===== src/rtl/in_service_ctrl_if.sv =====
// Signal bundle between the PIC front end (INTA sequencer, command decoder)
// and the in-service register controller.
interface in_service_ctrl_if #(
    parameter int NUM_IRQ = 8
) ();
    localparam int PRI_W = $clog2(NUM_IRQ);

    logic               latch_in_service;
    logic [NUM_IRQ-1:0] interrupt;
    logic               auto_eoi_mode;
    logic               special_mask_mode;
    logic [NUM_IRQ-1:0] interrupt_special_mask;
    logic               cmd_valid;
    logic [2:0]         cmd_code;
    logic [PRI_W-1:0]   cmd_level;
    logic [NUM_IRQ-1:0] in_service_register;
    logic [NUM_IRQ-1:0] highest_level_in_service;
    logic [PRI_W-1:0]   priority_rotate;
    logic               in_service_any;

    modport master (
        output latch_in_service, interrupt, auto_eoi_mode, special_mask_mode,
               interrupt_special_mask, cmd_valid, cmd_code, cmd_level,
        input  in_service_register, highest_level_in_service, priority_rotate,
               in_service_any
    );

    modport slave (
        input  latch_in_service, interrupt, auto_eoi_mode, special_mask_mode,
               interrupt_special_mask, cmd_valid, cmd_code, cmd_level,
        output in_service_register, highest_level_in_service, priority_rotate,
               in_service_any
    );
endinterface


===== src/rtl/in_service_ctrl.sv =====
// Registered in-service register with rotating priority pointer and
// OCW2-style EOI / rotate / set-priority command execution.
module in_service_ctrl #(
    parameter int NUM_IRQ = 8
) (
    input  logic              clk,
    input  logic              rst_n,
    in_service_ctrl_if.slave  bus
);
    localparam int PRI_W = $clog2(NUM_IRQ);

    localparam logic [2:0] CMD_AEOI_ROT_CLR = 3'b000;
    localparam logic [2:0] CMD_NS_EOI       = 3'b001;
    localparam logic [2:0] CMD_SP_EOI       = 3'b011;
    localparam logic [2:0] CMD_AEOI_ROT_SET = 3'b100;
    localparam logic [2:0] CMD_ROT_NS_EOI   = 3'b101;
    localparam logic [2:0] CMD_SET_PRI      = 3'b110;
    localparam logic [2:0] CMD_ROT_SP_EOI   = 3'b111;

    logic [NUM_IRQ-1:0] isr_reg, isr_next;
    logic [PRI_W-1:0]   rot_reg, rot_next;
    logic               raeoi_reg, raeoi_next;

    logic [NUM_IRQ-1:0] isr_masked;
    logic [NUM_IRQ-1:0] above_rot;
    logic [NUM_IRQ-1:0] req_upper;
    logic [NUM_IRQ-1:0] highest;
    logic [NUM_IRQ-1:0] irq_lowest;
    logic [NUM_IRQ-1:0] level_onehot;
    logic [NUM_IRQ-1:0] clear_vec;
    logic [NUM_IRQ-1:0] set_vec;
    logic [31:0]        level_ext;
    logic               level_ok;
    logic               cmd_rotate;
    logic [PRI_W-1:0]   highest_idx;
    logic [PRI_W-1:0]   irq_idx;
    logic [PRI_W-1:0]   h_acc [NUM_IRQ+1];
    logic [PRI_W-1:0]   i_acc [NUM_IRQ+1];

    assign isr_masked = isr_reg & ~(bus.special_mask_mode ? bus.interrupt_special_mask
                                                          : {NUM_IRQ{1'b0}});
    assign level_ext  = 32'(bus.cmd_level);
    assign level_ok   = (level_ext < 32'(NUM_IRQ));

    // Levels above the pointer outrank the wrapped-around ones below it.
    generate
        for (genvar gi = 0; gi < NUM_IRQ; gi++) begin : g_level
            assign above_rot[gi]    = (32'(gi) > 32'(rot_reg));
            assign level_onehot[gi] = (level_ext == 32'(gi));
        end
    endgenerate

    assign req_upper  = isr_masked & above_rot;
    assign highest    = (req_upper != '0) ? (req_upper & (~req_upper + NUM_IRQ'(1)))
                                          : (isr_masked & (~isr_masked + NUM_IRQ'(1)));
    // A multi-hot acknowledge rotates to its lowest set level.
    assign irq_lowest = bus.interrupt & (~bus.interrupt + NUM_IRQ'(1));

    assign h_acc[0] = '0;
    assign i_acc[0] = '0;
    generate
        for (genvar gi = 0; gi < NUM_IRQ; gi++) begin : g_encode
            assign h_acc[gi+1] = h_acc[gi] | (highest[gi]    ? PRI_W'(gi) : '0);
            assign i_acc[gi+1] = i_acc[gi] | (irq_lowest[gi] ? PRI_W'(gi) : '0);
        end
    endgenerate
    assign highest_idx = h_acc[NUM_IRQ];
    assign irq_idx     = i_acc[NUM_IRQ];

    always_comb begin
        clear_vec  = '0;
        rot_next   = rot_reg;
        raeoi_next = raeoi_reg;
        cmd_rotate = 1'b0;
        if (bus.cmd_valid) begin
            case (bus.cmd_code)
                CMD_NS_EOI: clear_vec = highest;
                CMD_SP_EOI: if (level_ok) clear_vec = level_onehot;
                CMD_ROT_NS_EOI: begin
                    if (highest != '0) begin
                        clear_vec  = highest;
                        rot_next   = highest_idx;
                        cmd_rotate = 1'b1;
                    end
                end
                CMD_ROT_SP_EOI: begin
                    if (level_ok) begin
                        clear_vec  = level_onehot;
                        rot_next   = bus.cmd_level;
                        cmd_rotate = 1'b1;
                    end
                end
                CMD_SET_PRI: begin
                    if (level_ok) begin
                        rot_next   = bus.cmd_level;
                        cmd_rotate = 1'b1;
                    end
                end
                CMD_AEOI_ROT_SET: raeoi_next = 1'b1;
                CMD_AEOI_ROT_CLR: raeoi_next = 1'b0;
                default: ;
            endcase
        end
        // The clear uses the pre-edge ISR, so a same-edge set of that bit wins.
        set_vec  = (bus.latch_in_service && !bus.auto_eoi_mode) ? bus.interrupt : '0;
        isr_next = (isr_reg & ~clear_vec) | set_vec;
        if (bus.latch_in_service && bus.auto_eoi_mode && raeoi_reg &&
            (bus.interrupt != '0) && !cmd_rotate) begin
            rot_next = irq_idx;
        end
    end

    always_ff @(posedge clk or negedge rst_n) begin
        if (!rst_n) begin
            isr_reg   <= '0;
            rot_reg   <= PRI_W'(NUM_IRQ - 1);
            raeoi_reg <= 1'b0;
        end else begin
            isr_reg   <= isr_next;
            rot_reg   <= rot_next;
            raeoi_reg <= raeoi_next;
        end
    end

    assign bus.in_service_register      = isr_reg;
    assign bus.highest_level_in_service = highest;
    assign bus.priority_rotate          = rot_reg;
    assign bus.in_service_any           = |isr_masked;
endmodule


===== src/flat_wrapper.sv =====
// flat-port wrapper written by rule: the top's interface ports become plain ports
module in_service_ctrl_flat 
#(
    parameter int NUM_IRQ = 8
)
  (clk, rst_n, bus_latch_in_service, bus_interrupt, bus_auto_eoi_mode, bus_special_mask_mode, bus_interrupt_special_mask, bus_cmd_valid, bus_cmd_code, bus_cmd_level, bus_in_service_register, bus_highest_level_in_service, bus_priority_rotate, bus_in_service_any);
  in_service_ctrl_if #(.NUM_IRQ(NUM_IRQ)) bus_i ();
  input  logic clk;
  input  logic rst_n;
  input wire logic [$bits(bus_i.latch_in_service)-1:0] bus_latch_in_service;
  input wire logic [$bits(bus_i.interrupt)-1:0] bus_interrupt;
  input wire logic [$bits(bus_i.auto_eoi_mode)-1:0] bus_auto_eoi_mode;
  input wire logic [$bits(bus_i.special_mask_mode)-1:0] bus_special_mask_mode;
  input wire logic [$bits(bus_i.interrupt_special_mask)-1:0] bus_interrupt_special_mask;
  input wire logic [$bits(bus_i.cmd_valid)-1:0] bus_cmd_valid;
  input wire logic [$bits(bus_i.cmd_code)-1:0] bus_cmd_code;
  input wire logic [$bits(bus_i.cmd_level)-1:0] bus_cmd_level;
  output wire logic [$bits(bus_i.in_service_register)-1:0] bus_in_service_register;
  output wire logic [$bits(bus_i.highest_level_in_service)-1:0] bus_highest_level_in_service;
  output wire logic [$bits(bus_i.priority_rotate)-1:0] bus_priority_rotate;
  output wire logic [$bits(bus_i.in_service_any)-1:0] bus_in_service_any;
  assign bus_i.latch_in_service = bus_latch_in_service;
  assign bus_i.interrupt = bus_interrupt;
  assign bus_i.auto_eoi_mode = bus_auto_eoi_mode;
  assign bus_i.special_mask_mode = bus_special_mask_mode;
  assign bus_i.interrupt_special_mask = bus_interrupt_special_mask;
  assign bus_i.cmd_valid = bus_cmd_valid;
  assign bus_i.cmd_code = bus_cmd_code;
  assign bus_i.cmd_level = bus_cmd_level;
  assign bus_in_service_register = bus_i.in_service_register;
  assign bus_highest_level_in_service = bus_i.highest_level_in_service;
  assign bus_priority_rotate = bus_i.priority_rotate;
  assign bus_in_service_any = bus_i.in_service_any;
  in_service_ctrl #(.NUM_IRQ(NUM_IRQ)) u_core (.clk(clk), .rst_n(rst_n), .bus(bus_i));
endmodule

===== config.mk =====
export PLATFORM = ihp-sg13g2
export DESIGN_NAME = in_service_ctrl_flat
export DESIGN_NICKNAME = d
export VERILOG_FILES = /design/src/rtl/in_service_ctrl_if.sv /design/src/rtl/in_service_ctrl.sv /design/src/flat_wrapper.sv
export SDC_FILE = /design/constraint.sdc
export NUM_CORES = 1
export LEC_CHECK = 0
export ABC_AREA = 1
export BUFFER_PORTS_ARGS = -buffer_cell sg13g2_buf_2
export CORE_AREA = 18 18 81 84
export CTS_BUF_LIST = sg13g2_buf_16
export DETAILED_ROUTE_END_ITERATION = 8
export DIE_AREA = 0 0 99 102
export PLACE_DENSITY = 0.85
export SLEW_MARGIN = 20
export SYNTH_ARGS = -nofsm -noshare
export SYNTH_HDL_FRONTEND = slang
export SYNTH_SLANG_ARGS = --single-unit

===== constraint.sdc =====
create_clock -name clk -period 3.3 [get_ports clk]
set_input_delay 0 -clock clk [delete_from_list [all_inputs] [get_ports clk]]
set_output_delay 0 -clock clk [all_outputs]
set_load 0.005 [all_outputs]

===== ihp-sg13g2_excerpts/config.mk =====
# Some lines of ihp-sg13g2/config.mk
# A value set with ?= is a default, which the design's own settings replace.
export DONT_USE_CELLS += \
sg13g2_lgcp_1 \
sg13g2_sighold \
sg13g2_slgcp_1 \
sg13g2_dfrbp_2
export MIN_ROUTING_LAYER    ?= Metal2
export MAX_ROUTING_LAYER    ?= Metal5

===== ihp-sg13g2_excerpts/tech.lef =====
# Some lines of ihp-sg13g2/lef/sg13g2_tech.lef
LAYER Metal2
  TYPE ROUTING ;
  DIRECTION VERTICAL ;
  PITCH 0.48 ;
  WIDTH 0.20 ;
END Metal2
LAYER Metal3
  TYPE ROUTING ;
  DIRECTION HORIZONTAL ;
  PITCH 0.42 ;
  WIDTH 0.20 ;
END Metal3
LAYER Metal4
  TYPE ROUTING ;
  DIRECTION VERTICAL ;
  PITCH 0.48 ;
  WIDTH 0.20 ;
END Metal4
LAYER Metal5
  TYPE ROUTING ;
  DIRECTION HORIZONTAL ;
  PITCH 0.42 ;
  WIDTH 0.20 ;
END Metal5
# Some lines of ihp-sg13g2/lef/sg13g2_stdcell.lef
SITE CoreSite
  CLASS CORE ;
  SIZE 0.48 BY 3.78 ;
END CoreSite

===== ihp-sg13g2_excerpts/setRC.tcl =====
# Some lines of ihp-sg13g2/setRC.tcl
# Resistance in kohm and capacitance in pF, per um of wire. Final timing uses extracted values instead.
set_layer_rc -layer Metal2 -resistance 2.53519E-03 -capacitance 1.69121E-04
set_layer_rc -layer Metal3 -resistance 1.54329E-03 -capacitance 1.82832E-04
set_layer_rc -layer Metal4 -resistance 6.31424E-04 -capacitance 1.66454E-04
set_layer_rc -layer Metal5 -resistance 6.84051E-04 -capacitance 8.57431E-05
set_wire_rc -signal -resistance 2.07259E-03 -capacitance 1.73072E-04
set_wire_rc -clock -resistance 2.48603E-03 -capacitance 1.44812E-04

===== ihp-sg13g2_excerpts/cells.lib =====
/* Parts of the Liberty data used for synthesis and timing (excerpt, values as in the source). It
   holds, for a selection of cell families, the type with the most total area after synthesis of the
   first run. Some cells of the worst setup path after synthesis of the first run are included.
   Delay tables are given for some arcs of that path, cut to the rows and columns near its slews and
   loads. The other tables are samples, cut to their first index points. Everything else is left
   out. */
/* ihp-sg13g2/lib/sg13g2_stdcell_typ_1p20V_25C.lib */
library (sg13g2_stdcell_typ_1p20V_25C) {
  delay_model : table_lookup;
  capacitive_load_unit (1,pf);
  leakage_power_unit : "1pW";
  time_unit : "1ns";
  voltage_unit : "1V";
  nom_temperature : 25;
  nom_voltage : 1.2;
  operating_conditions (sg13g2_stdcell_typ_1p20V_25C) {
    process : 1;
    temperature : 25;
    voltage : 1.2;
  }
  power_lut_template (POWER_7x7ds1) {
    variable_1 : input_transition_time;
    variable_2 : total_output_net_capacitance;
  }
  lu_table_template (TIMING_DELAY_7x7ds1) {
    variable_1 : input_net_transition;
    variable_2 : total_output_net_capacitance;
  }
  power_lut_template (passive_POWER_7x1ds1) {
    variable_1 : input_transition_time;
  }
  cell (sg13g2_a21oi_1) {
    area : 9.072;
    cell_leakage_power : 114.477;
    pin (Y) {
      direction : "output";
      function : "!((A1*A2)+B1)";
    }
    pin (A1) {
      direction : "input";
      capacitance : 0.00301392;
    }
    pin (A2) {
      direction : "input";
      capacitance : 0.00304949;
    }
    pin (B1) {
      direction : "input";
      capacitance : 0.00287829;
    }
  }
  cell (sg13g2_dfrbpq_1) {
    area : 48.9888;
    cell_leakage_power : 510.516;
    pin (Q) {
      direction : "output";
      function : "IQ";
      timing () {
        related_pin : "CLK";
        timing_sense : non_unate;
        timing_type : rising_edge;
        cell_rise (TIMING_DELAY_7x7ds1) {
          index_1 ("0.0186, 0.0966");
          index_2 ("0.001, 0.0234");
          values ( \
            "0.156312, 0.221556", \
            "0.193883, 0.259702" \
          );
        }
      }
    }
    pin (CLK) {
      direction : "input";
      capacitance : 0.00276968;
      internal_power () {
        rise_power (passive_POWER_7x1ds1) {
          index_1 ("0.0186, 0.0966");
          values ( \
            "0.0110468, 0.0106605" \
          );
        }
      }
    }
    pin (D) {
      direction : "input";
      capacitance : 0.00141962;
    }
    pin (RESET_B) {
      direction : "input";
      capacitance : 0.00508666;
    }
    ff (IQ,IQN) {
      clear : "RESET_B'";
      clocked_on : "CLK";
      next_state : "D";
    }
  }
  cell (sg13g2_inv_1) {
    area : 5.4432;
    cell_leakage_power : 63.0032;
    pin (Y) {
      direction : "output";
      function : "!(A)";
      internal_power () {
        related_pin : "A";
        rise_power (POWER_7x7ds1) {
          index_1 ("0.0186, 0.0966");
          index_2 ("0.001, 0.0234");
          values ( \
            "0.00151837, 0.00195253", \
            "0.00151792, 0.00171085" \
          );
        }
      }
    }
    pin (A) {
      direction : "input";
      capacitance : 0.00286745;
    }
  }
  cell (sg13g2_inv_2) {
    area : 7.2576;
    pin (Y) {
      direction : "output";
      function : "!(A)";
      timing () {
        related_pin : "A";
        timing_sense : negative_unate;
        timing_type : combinational;
        cell_fall (TIMING_DELAY_7x7ds1) {
          index_1 ("0.0186, 0.0966, 0.174");
          index_2 ("0.001, 0.0468, 0.078");
          values ( \
            "0.0173028, 0.0716669, 0.106156", \
            "0.0342181, 0.117249, 0.15504", \
            "0.0429622, 0.15119, 0.195612" \
          );
        }
      }
    }
    pin (A) {
      direction : "input";
      capacitance : 0.00567488;
    }
  }
  cell (sg13g2_nand2_1) {
    area : 7.2576;
    cell_leakage_power : 81.2456;
    pin (Y) {
      direction : "output";
      function : "!(A*B)";
      timing () {
        related_pin : "A";
        timing_sense : negative_unate;
        timing_type : combinational;
        cell_rise (TIMING_DELAY_7x7ds1) {
          index_1 ("0.0186, 0.0966, 0.174");
          index_2 ("0.001, 0.0234");
          values ( \
            "0.022718, 0.0868603", \
            "0.0437056, 0.129513", \
            "0.0541793, 0.163308" \
          );
        }
      }
    }
    pin (A) {
      direction : "input";
      capacitance : 0.00288593;
    }
    pin (B) {
      direction : "input";
      capacitance : 0.00297812;
    }
  }
  cell (sg13g2_nand3_1) {
    area : 9.072;
    pin (Y) {
      direction : "output";
      function : "!(A*B*C)";
      timing () {
        related_pin : "A";
        timing_sense : negative_unate;
        timing_type : combinational;
        cell_rise (TIMING_DELAY_7x7ds1) {
          index_1 ("0.0186, 0.0966");
          index_2 ("0.001, 0.0234");
          values ( \
            "0.0256186, 0.0893872", \
            "0.0492942, 0.132368" \
          );
        }
      }
      timing () {
        related_pin : "C";
        timing_sense : negative_unate;
        timing_type : combinational;
        cell_fall (TIMING_DELAY_7x7ds1) {
          index_1 ("0.0186, 0.0966");
          index_2 ("0.001, 0.0234, 0.039");
          values ( \
            "0.0571511, 0.192513, 0.285443", \
            "0.0828929, 0.223763, 0.317191" \
          );
        }
      }
    }
    pin (A) {
      direction : "input";
      capacitance : 0.00287977;
    }
    pin (B) {
      direction : "input";
      capacitance : 0.00300949;
    }
    pin (C) {
      direction : "input";
      capacitance : 0.00297917;
    }
  }
  cell (sg13g2_nor2_2) {
    area : 10.8864;
    pin (Y) {
      direction : "output";
      function : "!(A+B)";
      timing () {
        related_pin : "A";
        timing_sense : negative_unate;
        timing_type : combinational;
        cell_rise (TIMING_DELAY_7x7ds1) {
          index_1 ("0.0186, 0.0966");
          index_2 ("0.001, 0.0234");
          values ( \
            "0.0393946, 0.106203", \
            "0.0627281, 0.136898" \
          );
        }
      }
    }
    pin (A) {
      direction : "input";
      capacitance : 0.00580332;
    }
    pin (B) {
      direction : "input";
      capacitance : 0.00560432;
    }
  }
  cell (sg13g2_o21ai_1) {
    area : 9.072;
    cell_leakage_power : 126.64;
    pin (Y) {
      direction : "output";
      function : "!((A1+A2)*B1)";
    }
    pin (A1) {
      direction : "input";
      capacitance : 0.00337155;
    }
    pin (A2) {
      direction : "input";
      capacitance : 0.0033406;
    }
    pin (B1) {
      direction : "input";
      capacitance : 0.00320963;
    }
  }
}

=== Use of the excerpt's cells after synthesis of the first run ===
{| class="wikitable"
|+ Instances and area
! cell !! number !! area (um^2)
|-
| dfrbpq_1 || 12 || 587.9
|-
| inv_1 || 42 || 228.6
|-
| nand2_1 || 29 || 210.5
|-
| nand3_1 || 21 || 190.5
|-
| o21ai_1 || 18 || 163.3
|-
| a21oi_1 || 12 || 108.9
|-
| nor2_2 || 4 || 43.5
|-
| inv_2 || 1 || 7.3
|-
| other types (11) || 59 || 587.7
|-
| total || 198 || 2128.1
|}

=== Slew, load and delay along the worst setup path after synthesis of the first run ===
OpenSTA, ideal clock, no wires.

* Path kind: register to register
* Launch clock arrival: 0.0000 ns

{| class="wikitable"
|+ Arc by arc
! cell !! timing arc !! edge in and out !! input transition (ns) !! load capacitance (pF) !! cell delay (ns)
|-
| dfrbpq_1 || CLK to Q || rise to rise || 0.0000 || 0.0217 || 0.2076
|-
| nand3_1 || B to Y || rise to fall || 0.0968 || 0.0058 || 0.1105
|-
| nor2_2 || A to Y || fall to rise || 0.0801 || 0.0147 || 0.1022
|-
| nor2_2 || B to Y || rise to fall || 0.0821 || 0.0085 || 0.0501
|-
| nand3_1 || A to Y || fall to rise || 0.0338 || 0.0052 || 0.0430
|-
| nor3_1 || C to Y || rise to fall || 0.0476 || 0.0057 || 0.0448
|-
| nand3_1 || A to Y || fall to rise || 0.0519 || 0.0029 || 0.0419
|-
| nand2_1 || A to Y || rise to fall || 0.0336 || 0.0171 || 0.1045
|-
| nor3_2 || A to Y || fall to rise || 0.1074 || 0.0091 || 0.1339
|-
| nand3_1 || B to Y || rise to fall || 0.0994 || 0.0083 || 0.1272
|-
| nand2_2 || A to Y || fall to rise || 0.0990 || 0.0233 || 0.0836
|-
| inv_2 || A to Y || rise to fall || 0.0696 || 0.0057 || 0.0358
|-
| nand2_1 || A to Y || fall to rise || 0.0238 || 0.0031 || 0.0303
|-
| nand3_1 || C to Y || rise to fall || 0.0311 || 0.0014 || 0.0639
|}

* Arrival: 1.1792 ns
* Required time: 3.1747 ns
* Path slack: 1.9955 ns

==> flow_summary_export.csv, run 1 <==
group,metric,value,unit
route,drt_iter0_markers,104,
cts,clock_latency,0.12,ns
grt,metal2_usage,18.62,%
status,outcome,"finished, final reports clean",
logic_synthesis,synth_xor_area_share,0,%
logic_synthesis,syn_area,2128,µm²
route,dr.pass1.iters,4,
grt,grt_max_degree,9,
sta,fin_tns_setup,0,ns
grt,grt_usage,7.249,%
floorplanning,die_area,10100,µm²
worst_setup_path,cp.arrival,1.59,ns
sta,worstMarginPinSlew,0.2731,ns
logic_synthesis,ys.flop_type,"dfrbpq_1",
cts,cts.sinks,12,
cts,cts_tree,"done",
layout,largest_register_ffs,8,
logic_synthesis,synth-simple-area-share,43.23,%
sta,setup_viol,0,
route,wl_metal2,2.786,mm
grt,antenna_found_initial,0,
logic_synthesis,synth.most_common_cell,"inv_1",
worst_setup_path,endpoint_kind,"flop",
logic_synthesis,yosysWarnings,1,
cts,path_clk_slew,0.02,ns
logic_synthesis,synthDistinctLibCells,19,
grt,grt_pass1_vias,1432,
cts,cts_hold_buf,0,
cts,root_buffer,"buf_16",
worst_setup_path,cp.required,3.30,ns
place,port_buffers,47,
floorplanning,num_rows,17,
logic_synthesis,ys_seq_area_share,27.62,%
floorplanning,fp.dieH,102,µm
sta,fmax,627.8,MHz
worst_hold_path,holdCritPathClass,"input port to flop",
worst_hold_path,whs_path_depth,3,
worst_setup_path,cp_slowest_cell,"dfrbpq_1",
route,wl_metal4,265,µm
worst_setup_path,critPathMaxFanout,7,
logic_synthesis,synth.area.top_cells,"dfrbpq_1 (28%), inv_1 (11%), nand2_1 (9.9%), nand3_1 (9.0%), o21ai_1 (7.7%)",
logic_synthesis,avgSynthCellArea,10.75,µm²
worst_setup_path,cp_top_family,"simple AND/OR/NAND/NOR gates",
worst_setup_path,worstSetupPathType,"flop to flop",
grt,grt_pass1_wl,8.229,mm
cts,cts_made_buffers,3,
logic_synthesis,synthTopCellsByCount,"inv_1 (42), nand2_1 (29), nand3_1 (21)",
logic_synthesis,synth_nets,226,
grt,grt_busiest_layer,"Metal2",
route,drt_wl_total,5.251,mm
place,routabilityCongestion,0.5486,
power_and_ir_drop,power_density,316.7,nW/µm²
power_and_ir_drop,power.leakage,93.70,nW
cts,postCtsSetupBuffers,0,
sta,min_period_over_period,48.27,%
place,dp_hpwl,4.523,mm
grt,metal4_usage,0.4231,%
layout,nets,279,
logic_synthesis,synth_top_cell_area_share,27.62,%
layout,layoutNonFillerInstCount,249,
layout,drive_above_1_share,27.71,%
grt,overflow,0,
cts,cts_buffer_depth,2,
sta,rsz0062_at_grt,"no",
route,wl_per_cell,21.09,µm
floorplanning,io-pin-count,48,
logic_synthesis,synth.area.mux_share,0,%
worst_setup_path,critPathLaunchType,"flop",
job,maxCapViolCount,0,
worst_setup_path,cp_cell_sequence,"nand3_1, nor2_2, nor2_2, nand3_1, nor3_1, nand3_1, nand2_1, nor3_2, nand3_1, nand2_2, inv_2, nand2_1, nand3_1",
logic_synthesis,yosysTopAreaCell,"dfrbpq_1",
power_and_ir_drop,report.power.total,0.8546,mW
layout,syn_to_final_growth,26.77,%
floorplanning,die-width,99,µm
worst_setup_path,cp_num_cells,13,
worst_setup_path,max_stage_delay,0.24,ns
place,dp.cells,246,
worst_setup_path,r2r_cells,13,
sta,drv_fanout,0,
route,route.metal3.wl,2.199,mm
route,ant_nets,0,
floorplanning,start_util,53.08,%
floorplanning,taps,0,
logic_synthesis,synth_comb_area_leader,"simple AND/OR/NAND/NOR gates",
route,vias,1439,
sta,whs,0.07296,ns
route,avgViaCountPerCell,5.779,
floorplanning,core,4010,µm²
cts,ctsResizeCount,0,
cts,htreeDepth,1,
layout,diodes,0,
route,drc,0,
sta,skew,0.0001600,ns
sta,slew_headroom,89.11,%
sta,min_period,1.593,ns
grt,gr-usage-metal3,10.78,%
logic_synthesis,synth-seq-cells,12,
worst_setup_path,crit_top_cell,"nand3_1",
worst_setup_path,crit_buf_inv,1,
power_and_ir_drop,ir_drop,0.003609,V
logic_synthesis,synth_compound_area_share,18.07,%
logic_synthesis,synthCells,198,
sta,hold_viol,0,
sta,drv_slew,0,
metrics by stage:
step / area [µm²] / utilization (%) / setup WS (ns)
2_1_floorplan: 2128 / - / 1.995
3_3_place_gp: 2562 / 63.89 / 1.796
3_5_place_dp: 2562 / 63.89 / 1.771
4_1_cts: 2698 / 67.29 / 1.724
5_1_grt: 2698 / 67.29 / 1.564
6_report: 2698 / 67.29 / 1.707
cell usage in the layout (no fill, tap or decap), types with 8 or more instances in the layout:
cell type	count
o21ai_1	18
dfrbpq_1	12
nor2_1	13
inv_1	42
nand2_1	29
a21oi_1	12
buf_2	47
nor3_1	11
nand2_2	8
nand3_1	21
routing by layer:
layer	vias up	part of all wire, %
Metal1	757	-
Metal2	642	53
Metal3	40	42
Metal4	0	5.0
Metal5	-	0
worst reg2reg max path, stage delays in order (launching register included):
cell      delay [ns]
dfrbpq_1        0.24
nand3_1         0.13
nor2_2          0.12
nor2_2          0.06
nand3_1         0.05
nor3_1          0.06
nand3_1         0.06
nand2_1         0.13
nor3_2          0.16
nand3_1         0.17
nand2_2         0.11
inv_2           0.05
nand2_1         0.04
nand3_1         0.07
power by group:
part | total [mW] | internal [mW] | switching (mW)
sequential | 0.293 | 0.262 | 0.0308
combinational | 0.393 | 0.158 | 0.234
clock | 0.169 | 0.132 | 0.0374
path summary, 6_finish.rpt:
path                                               startpoint                                 to  slack, ns
max in group asynchronous                               rst_n      u_core.bus.priority_rotate[2]       2.94
worst max register to register  u_core.bus.priority_rotate[2]      u_core.bus.priority_rotate[0]       1.71
worst min-delay path                         bus_interrupt[3]  u_core.bus.in_service_register[3]       0.07
worst min register to register               u_core.raeoi_reg                   u_core.raeoi_reg       0.31
worst max-delay path            u_core.bus.priority_rotate[2]      u_core.bus.priority_rotate[0]       1.71
min in group asynchronous                               rst_n  u_core.bus.in_service_register[7]       0.09
cell type report:
class                           instances  area [µm²]
Inverter                               43       235.9
Fill cell                             241        1312
Sequential cell                        12       587.9
Timing Repair Buffer                   48       433.6
Clock buffer                            3       136.1
Multi-Input combinational cell        143        1305
logic make-up after synthesis:
| kind of cell | count (synthesis) |
|---|---|
| buffers and inverters | 43 |
| flip-flops | 12 |
| AND/OR/NAND/NOR | 104 |
| AO/OA/AOI/OAI | 39 |
No activity file was read; power rests on OpenSTA's default activity.
==> run 2, diff against run 1 <==
Settings changed: CORE_AREA 18 18 81 84 to not set, CORE_UTILIZATION set to 52, DIE_AREA 0 0 99 102 to not set, PLACE_DENSITY 0.85 to 0.82.
Clock period 3.3 ns to 1.5 ns, I/O delays scaled along.
==> run 2 against run 1 <==
  * Sequential share of layout area down 1.5 points
  * Total power up 150%
  * Combinational power increased to 2.7 times the previous value
  * Sequential power grew 120%
  * First-iteration DRC count is 2.9% higher
  * Via count rose by 8.0%
  * Worst setup slack lost 1.7 ns
  * Critical endpoint is now u_core.bus.priority_rotate[2]
  * Highest routed layer unchanged
==> flow_summary_export.csv, run 2 (synthesized netlist as in run 1, its figures left out) <==
group,metric,value,unit
status,outcome,"finished, final reports clean",
floorplanning,start_util,55.54,%
place,dp_slack,-0.007947,ns
route,wl_metal2,3.030,mm
sta,skew,0.0004972,ns
cts,cts.sinks,12,
worst_setup_path,cp_cell_sequence,"buf_2, o21ai_1, nand4_1, nor3_2, buf_8, a21oi_2, nand2_2, nor2_2, nand3_1, nand2_2, nand3_1, nand3_1",
worst_setup_path,crit_buf_inv,2,
layout,diodes,0,
floorplanning,num_rows,16,
floorplanning,core,3832,µm²
route,vias,1554,
sta,min_period,1.492,ns
worst_setup_path,max_stage_delay,0.20,ns
power_and_ir_drop,report.power.total,2.107,mW
job,maxCapViolCount,0,
cts,path_clk_slew,0.02,ns
route,route.metal3.wl,2.264,mm
worst_setup_path,critPathMaxFanout,7,
power_and_ir_drop,ir_drop,0.006809,V
route,wl_per_cell,20.69,µm
layout,largest_register_ffs,8,
sta,min_period_over_period,99.45,%
worst_setup_path,cp_slowest_cell,"dfrbpq_2",
cts,cts_made_buffers,3,
sta,drv_slew,0,
route,wl_metal4,250,µm
worst_setup_path,setup.worst_path.start,"u_core.bus.priority_rotate[2]",
grt,grt_pass1_vias,1382,
sta,worstMarginPinSlew,0.2519,ns
cts,clock_latency,0.12,ns
grt,grt_pass1_wl,8.258,mm
worst_setup_path,endpoint_kind,"flop",
worst_setup_path,cp_top_family,"simple AND/OR/NAND/NOR gates",
layout,syn_to_final_growth,37.60,%
cts,root_buffer,"buf_16",
cts,cts_buffer_depth,2,
layout,nFillCells,193,
cts,cts_hold_buf,0,
worst_setup_path,r2r_cells,12,
route,drt_iter0_markers,107,
worst_setup_path,worstSetupPathType,"flop to flop",
worst_setup_path,critPathLaunchType,"flop",
worst_hold_path,holdCritPathClass,"input port to flop",
sta,setup_viol,0,
worst_setup_path,crit_top_cell,"nand3_1",
floorplanning,die_area,9796,µm²
sta,hold_viol,0,
worst_setup_path,cp.required,1.50,ns
grt,grt_max_degree,9,
route,drt_wl_total,5.545,mm
place,dp_hpwl,4.447,mm
sta,rsz0062_at_grt,"yes",
route,drc,0,
layout,mostFrequentLayoutCells,"buf_2 (49), inv_1 (40), nand2_1 (22)",
worst_setup_path,regToRegSetupSlack,0.008,ns
place,port_buffers,47,
floorplanning,fp.dieH,98.98,µm
route,avgViaCountPerCell,5.799,
worst_setup_path,critPathCapture,"u_core.bus.priority_rotate[2]",
worst_setup_path,cp_num_cells,12,
floorplanning,die-width,98.98,µm
worst_setup_path,cp.arrival,1.49,ns
sta,fmax,670.4,MHz
route,dr.pass1.iters,4,
layout,nets,298,
power_and_ir_drop,power.leakage,75.77,nW
layout,drive_above_1_share,34.33,%
place,routabilityCongestion,0.4948,
power_and_ir_drop,power_density,719.4,nW/µm²
cts,cts_tree,"done",
floorplanning,io-pin-count,48,
worst_setup_path,r2r-start,"u_core.bus.priority_rotate[2]",
layout,final_common_cell,"buf_2",
cts,htreeDepth,1,
sta,drv_fanout,0,
sta,finalWorstSetupSlack,0.008244,ns
grt,antenna_found_initial,0,
route,ant_nets,0,
floorplanning,taps,0,
grt,grt_usage,7.642,%
sta,slew_headroom,89.95,%
layout,seqCellArea,595.1,µm²
grt,overflow,0,
layout,multi_input_area,1366,µm²
worst_setup_path,r2r_end,"u_core.bus.priority_rotate[2]",
==> run 2: changes by cell type in the layout (fill, tap and decap cells not counted), sizes merged <==
cell / before / now
buf: 51 / 70
==> run 2: power by group <==
| group | switching, mW | internal [mW] |
|---|---|---|
| clock network | 0.0811 | 0.290 |
| logic | 0.605 | 0.474 |
| registers | 0.0714 | 0.585 |
==> run 2: layout make-up <==
cell class	instances	share of cell area (%)
repair buffers	67	20.20
multi-input cells	143	46.65
flip-flops and latches	12	20.32
clock buffers	3	4.647
inverters	43	8.178
==> run 2: tightest hold or removal path, stage by stage <==
cell	delay (ns)
buf_2	0.07
nand2b_1	0.04
nand2b_1	0.05
==> run 2: worst min-delay path by stage <==
stage | from | to | slack [ns] | cells after the start
final | bus_interrupt[3] | u_core.bus.in_service_register[3] | 0.07 | 3
after global routing | rst_n | u_core.bus.in_service_register[7] | 0.08 | 1
after CTS | bus_interrupt[3] | u_core.bus.in_service_register[3] | 0.07 | 3
after detailed placement | bus_interrupt[3] | u_core.bus.in_service_register[3] | 0.20 | 3
after global placement | bus_interrupt[3] | u_core.bus.in_service_register[3] | 0.19 | 3
after floorplan | rst_n | u_core.bus.in_service_register[0] | 0.1 | 0
==> run 2: what timing repair did <==
action / 4_1_cts / 5_1_grt
gates resized for setup: 1 / 21
pin swaps: 5 / 16
setup endpoints to repair: 3 / 11
setup buffers: 3 / 12
hold endpoints to repair: 0 / 0
==> run 2: through the flow <==
stage	cells	util, %	area (µm²)	hold slack, ns	TNS [ns]
floorplan	198	-	2128	0.09701	0
global placement	250	67.61	2591	0.1918	0
detailed placement	250	67.61	2591	0.1959	-0.01587
CTS	256	71.78	2751	0.06813	0
global route	268	76.42	2928	0.07672	-0.3445
finish	268	76.42	2928	0.07254	0
==> run 2: per-layer routing <==
| layer | up-vias | global-route usage (%) | part of all wire [%] |
|---|---|---|---|
| Metal3 | 65 | 10.62 | 41 |
| Metal2 | 692 | 21.15 | 55 |
| Metal4 | 0 | 0.2053 | 4.5 |
| Metal5 | - | 0 | 0 |
| Metal1 | 797 | - | - |
==> run 3, diff against run 2 <==
Settings changed: RECOVER_POWER set to 100, SKIP_CTS_REPAIR_TIMING set to 1.
==> run 3 against run 2 <==
  * The run now ends with setup timing unresolved
  * Non-clock buffer count down 5
  * Clock skew about the same
  * Clock-buffer cell count unchanged
  * Fmax down 4.2%
  * Critical path type unchanged
  * Largest power group unchanged
==> flow_summary_export.csv, run 3 (synthesized netlist as in run 1, its figures left out) <==
group,metric,value,unit
cts,root_buffer,"buf_16",
layout,nFillCells,209,
layout,multi_input_area,1346,µm²
power_and_ir_drop,power_density,706.6,nW/µm²
sta,setup_viol,4,
status,outcome,"complete, but fails checks",
route,vias,1525,
layout,drive_above_1_share,28.90,%
sta,fin_tns_setup,-0.1937,ns
layout,syn_to_final_growth,33.33,%
sta,slew_headroom,89.83,%
cts,cts_tree,"done",
status,violations,"setup timing",
layout,largest_register_ffs,8,
route,dr.pass1.iters,4,
grt,grt_pass1_vias,1370,
worst_hold_path,hold_path_startpoint,"bus_interrupt[3]",
floorplanning,io-pin-count,48,
power_and_ir_drop,report.power.total,2.005,mW
route,wl_per_cell,20.31,µm
sta,skew,0.0006032,ns
route,wl_metal4,220,µm
place,dp_slack,-0.007947,ns
grt,antenna_found_initial,0,
floorplanning,die-width,98.98,µm
sta,drv_fanout,0,
cts,path_clk_slew,0.02,ns
layout,diodes,0,
floorplanning,core,3832,µm²
power_and_ir_drop,ir_drop,0.008899,V
sta,finalWorstSetupSlack,-0.05673,ns
place,port_buffers,47,
floorplanning,die_area,9796,µm²
sta,hold_viol,0,
route,route.metal3.wl,2.205,mm
worst_hold_path,holdCritPathClass,"input port to flop",
place,routabilityCongestion,0.4948,
route,wl_metal2,2.917,mm
place,dp_hpwl,4.447,mm
worst_setup_path,r2r-start,"u_core.bus.priority_rotate[1]",
floorplanning,start_util,55.54,%
worst_setup_path,cp.required,1.50,ns
cts,cts_buffer_depth,2,
route,drt_iter0_markers,80,
sta,worstMarginPinSlew,0.2550,ns
worst_setup_path,setup.worst_path.start,"u_core.bus.priority_rotate[1]",
worst_setup_path,endpoint_kind,"flop",
cts,cts_made_buffers,3,
worst_setup_path,critPathLaunchType,"flop",
layout,nets,293,
route,ant_nets,0,
sta,drv_slew,0,
floorplanning,taps,0,
layout,mostFrequentLayoutCells,"inv_1 (40), buf_2 (40), nand2_1 (25)",
worst_setup_path,cp.arrival,1.56,ns
grt,grt_pass1_wl,8.157,mm
power_and_ir_drop,power.leakage,77.38,nW
layout,seqCellArea,593.3,µm²
cts,clock_latency,0.12,ns
sta,min_period_over_period,103.8,%
grt,grt_max_degree,9,
grt,overflow,0,
sta,min_period,1.557,ns
route,avgViaCountPerCell,5.798,
route,drc,0,
place,placed_area,2591,µm²
cts,htreeDepth,1,
job,maxCapViolCount,0,
floorplanning,num_rows,16,
sta,rsz0062_at_grt,"yes",
worst_setup_path,worstSetupPathType,"flop to flop",
grt,grt_usage,7.521,%
floorplanning,fp.dieH,98.98,µm
sta,fmax,642.4,MHz
route,highest_layer,"Metal4",
route,drt_wl_total,5.342,mm
cts,cts.sinks,12,
worst_setup_path,critPathMaxFanout,7,
layout,finalInstanceArea,2838,µm²
[run 3: cell count changes in the layout (fill, tap and decap cells not counted)]
cell,previous run,this run
dfrbpq_1,8,9
nor2_2,6,5
buf_1,17,22
a21oi_2,7,6
dfrbpq_2,4,3
buf_8,1,0
nand2_2,15,12
nand2_1,22,25
nor2_1,11,12
buf_2,49,40
a21oi_1,8,9
[run 3: worst paths after layout]
kind / end / slack [ns] / depth (start not counted)
max in group asynchronous: u_core.bus.in_service_register[5] / 1.09 / 2
worst min register to register: u_core.bus.in_service_register[5] / 0.31 / 2
min in group asynchronous: u_core.bus.in_service_register[7] / 0.13 / 1
worst min-delay path: u_core.bus.in_service_register[3] / 0.07 / 3
worst max register to register: u_core.bus.priority_rotate[2] / -0.06 / 14
worst max-delay path: u_core.bus.priority_rotate[2] / -0.06 / 14
[run 3: metal layers]
metal,track usage (%),up-vias
Metal5,0,-
Metal1,-,788
Metal2,20.69,683
Metal4,0.2053,0
Metal3,10.54,54
[run 3: where the power goes]
group / switching [mW] / internal (mW)
Clock: 0.0809 / 0.290
Sequential: 0.0726 / 0.583
Combinational: 0.567 / 0.411
[run 3: final cells by class]
class                   count  area share (%)
clock buffers               3           4.795
inverters                  43           8.440
multi-input cells         143           47.44
flip-flops and latches     12           20.91
repair buffers             62           18.41
[run 3: critical path, stage by stage (launching register included)]
cell and delay, ns:
dfrbpq_2 0.20, nand2_2 0.05, inv_2 0.03, o21ai_1 0.13
nand4_1 0.19, nor3_2 0.20, buf_2 0.14, nand2_2 0.06
nand3_1 0.06, nor2_2 0.04, nand3_1 0.08, nand2_2 0.12
inv_2 0.05, nand2_1 0.05, nand3_1 0.05
[run 3: metrics by stage]
| step | hold slack (ns) | std cells | util [%] |
|---|---|---|---|
| after global routing | 0.07672 | 263 | 74.05 |
| after CTS | 0.06813 | 253 | 71.16 |
| after detailed placement | 0.1959 | 250 | 67.61 |
| final | 0.07234 | 263 | 74.05 |
| after floorplan | 0.09701 | 198 | - |
| after global placement | 0.1918 | 250 | 67.61 |
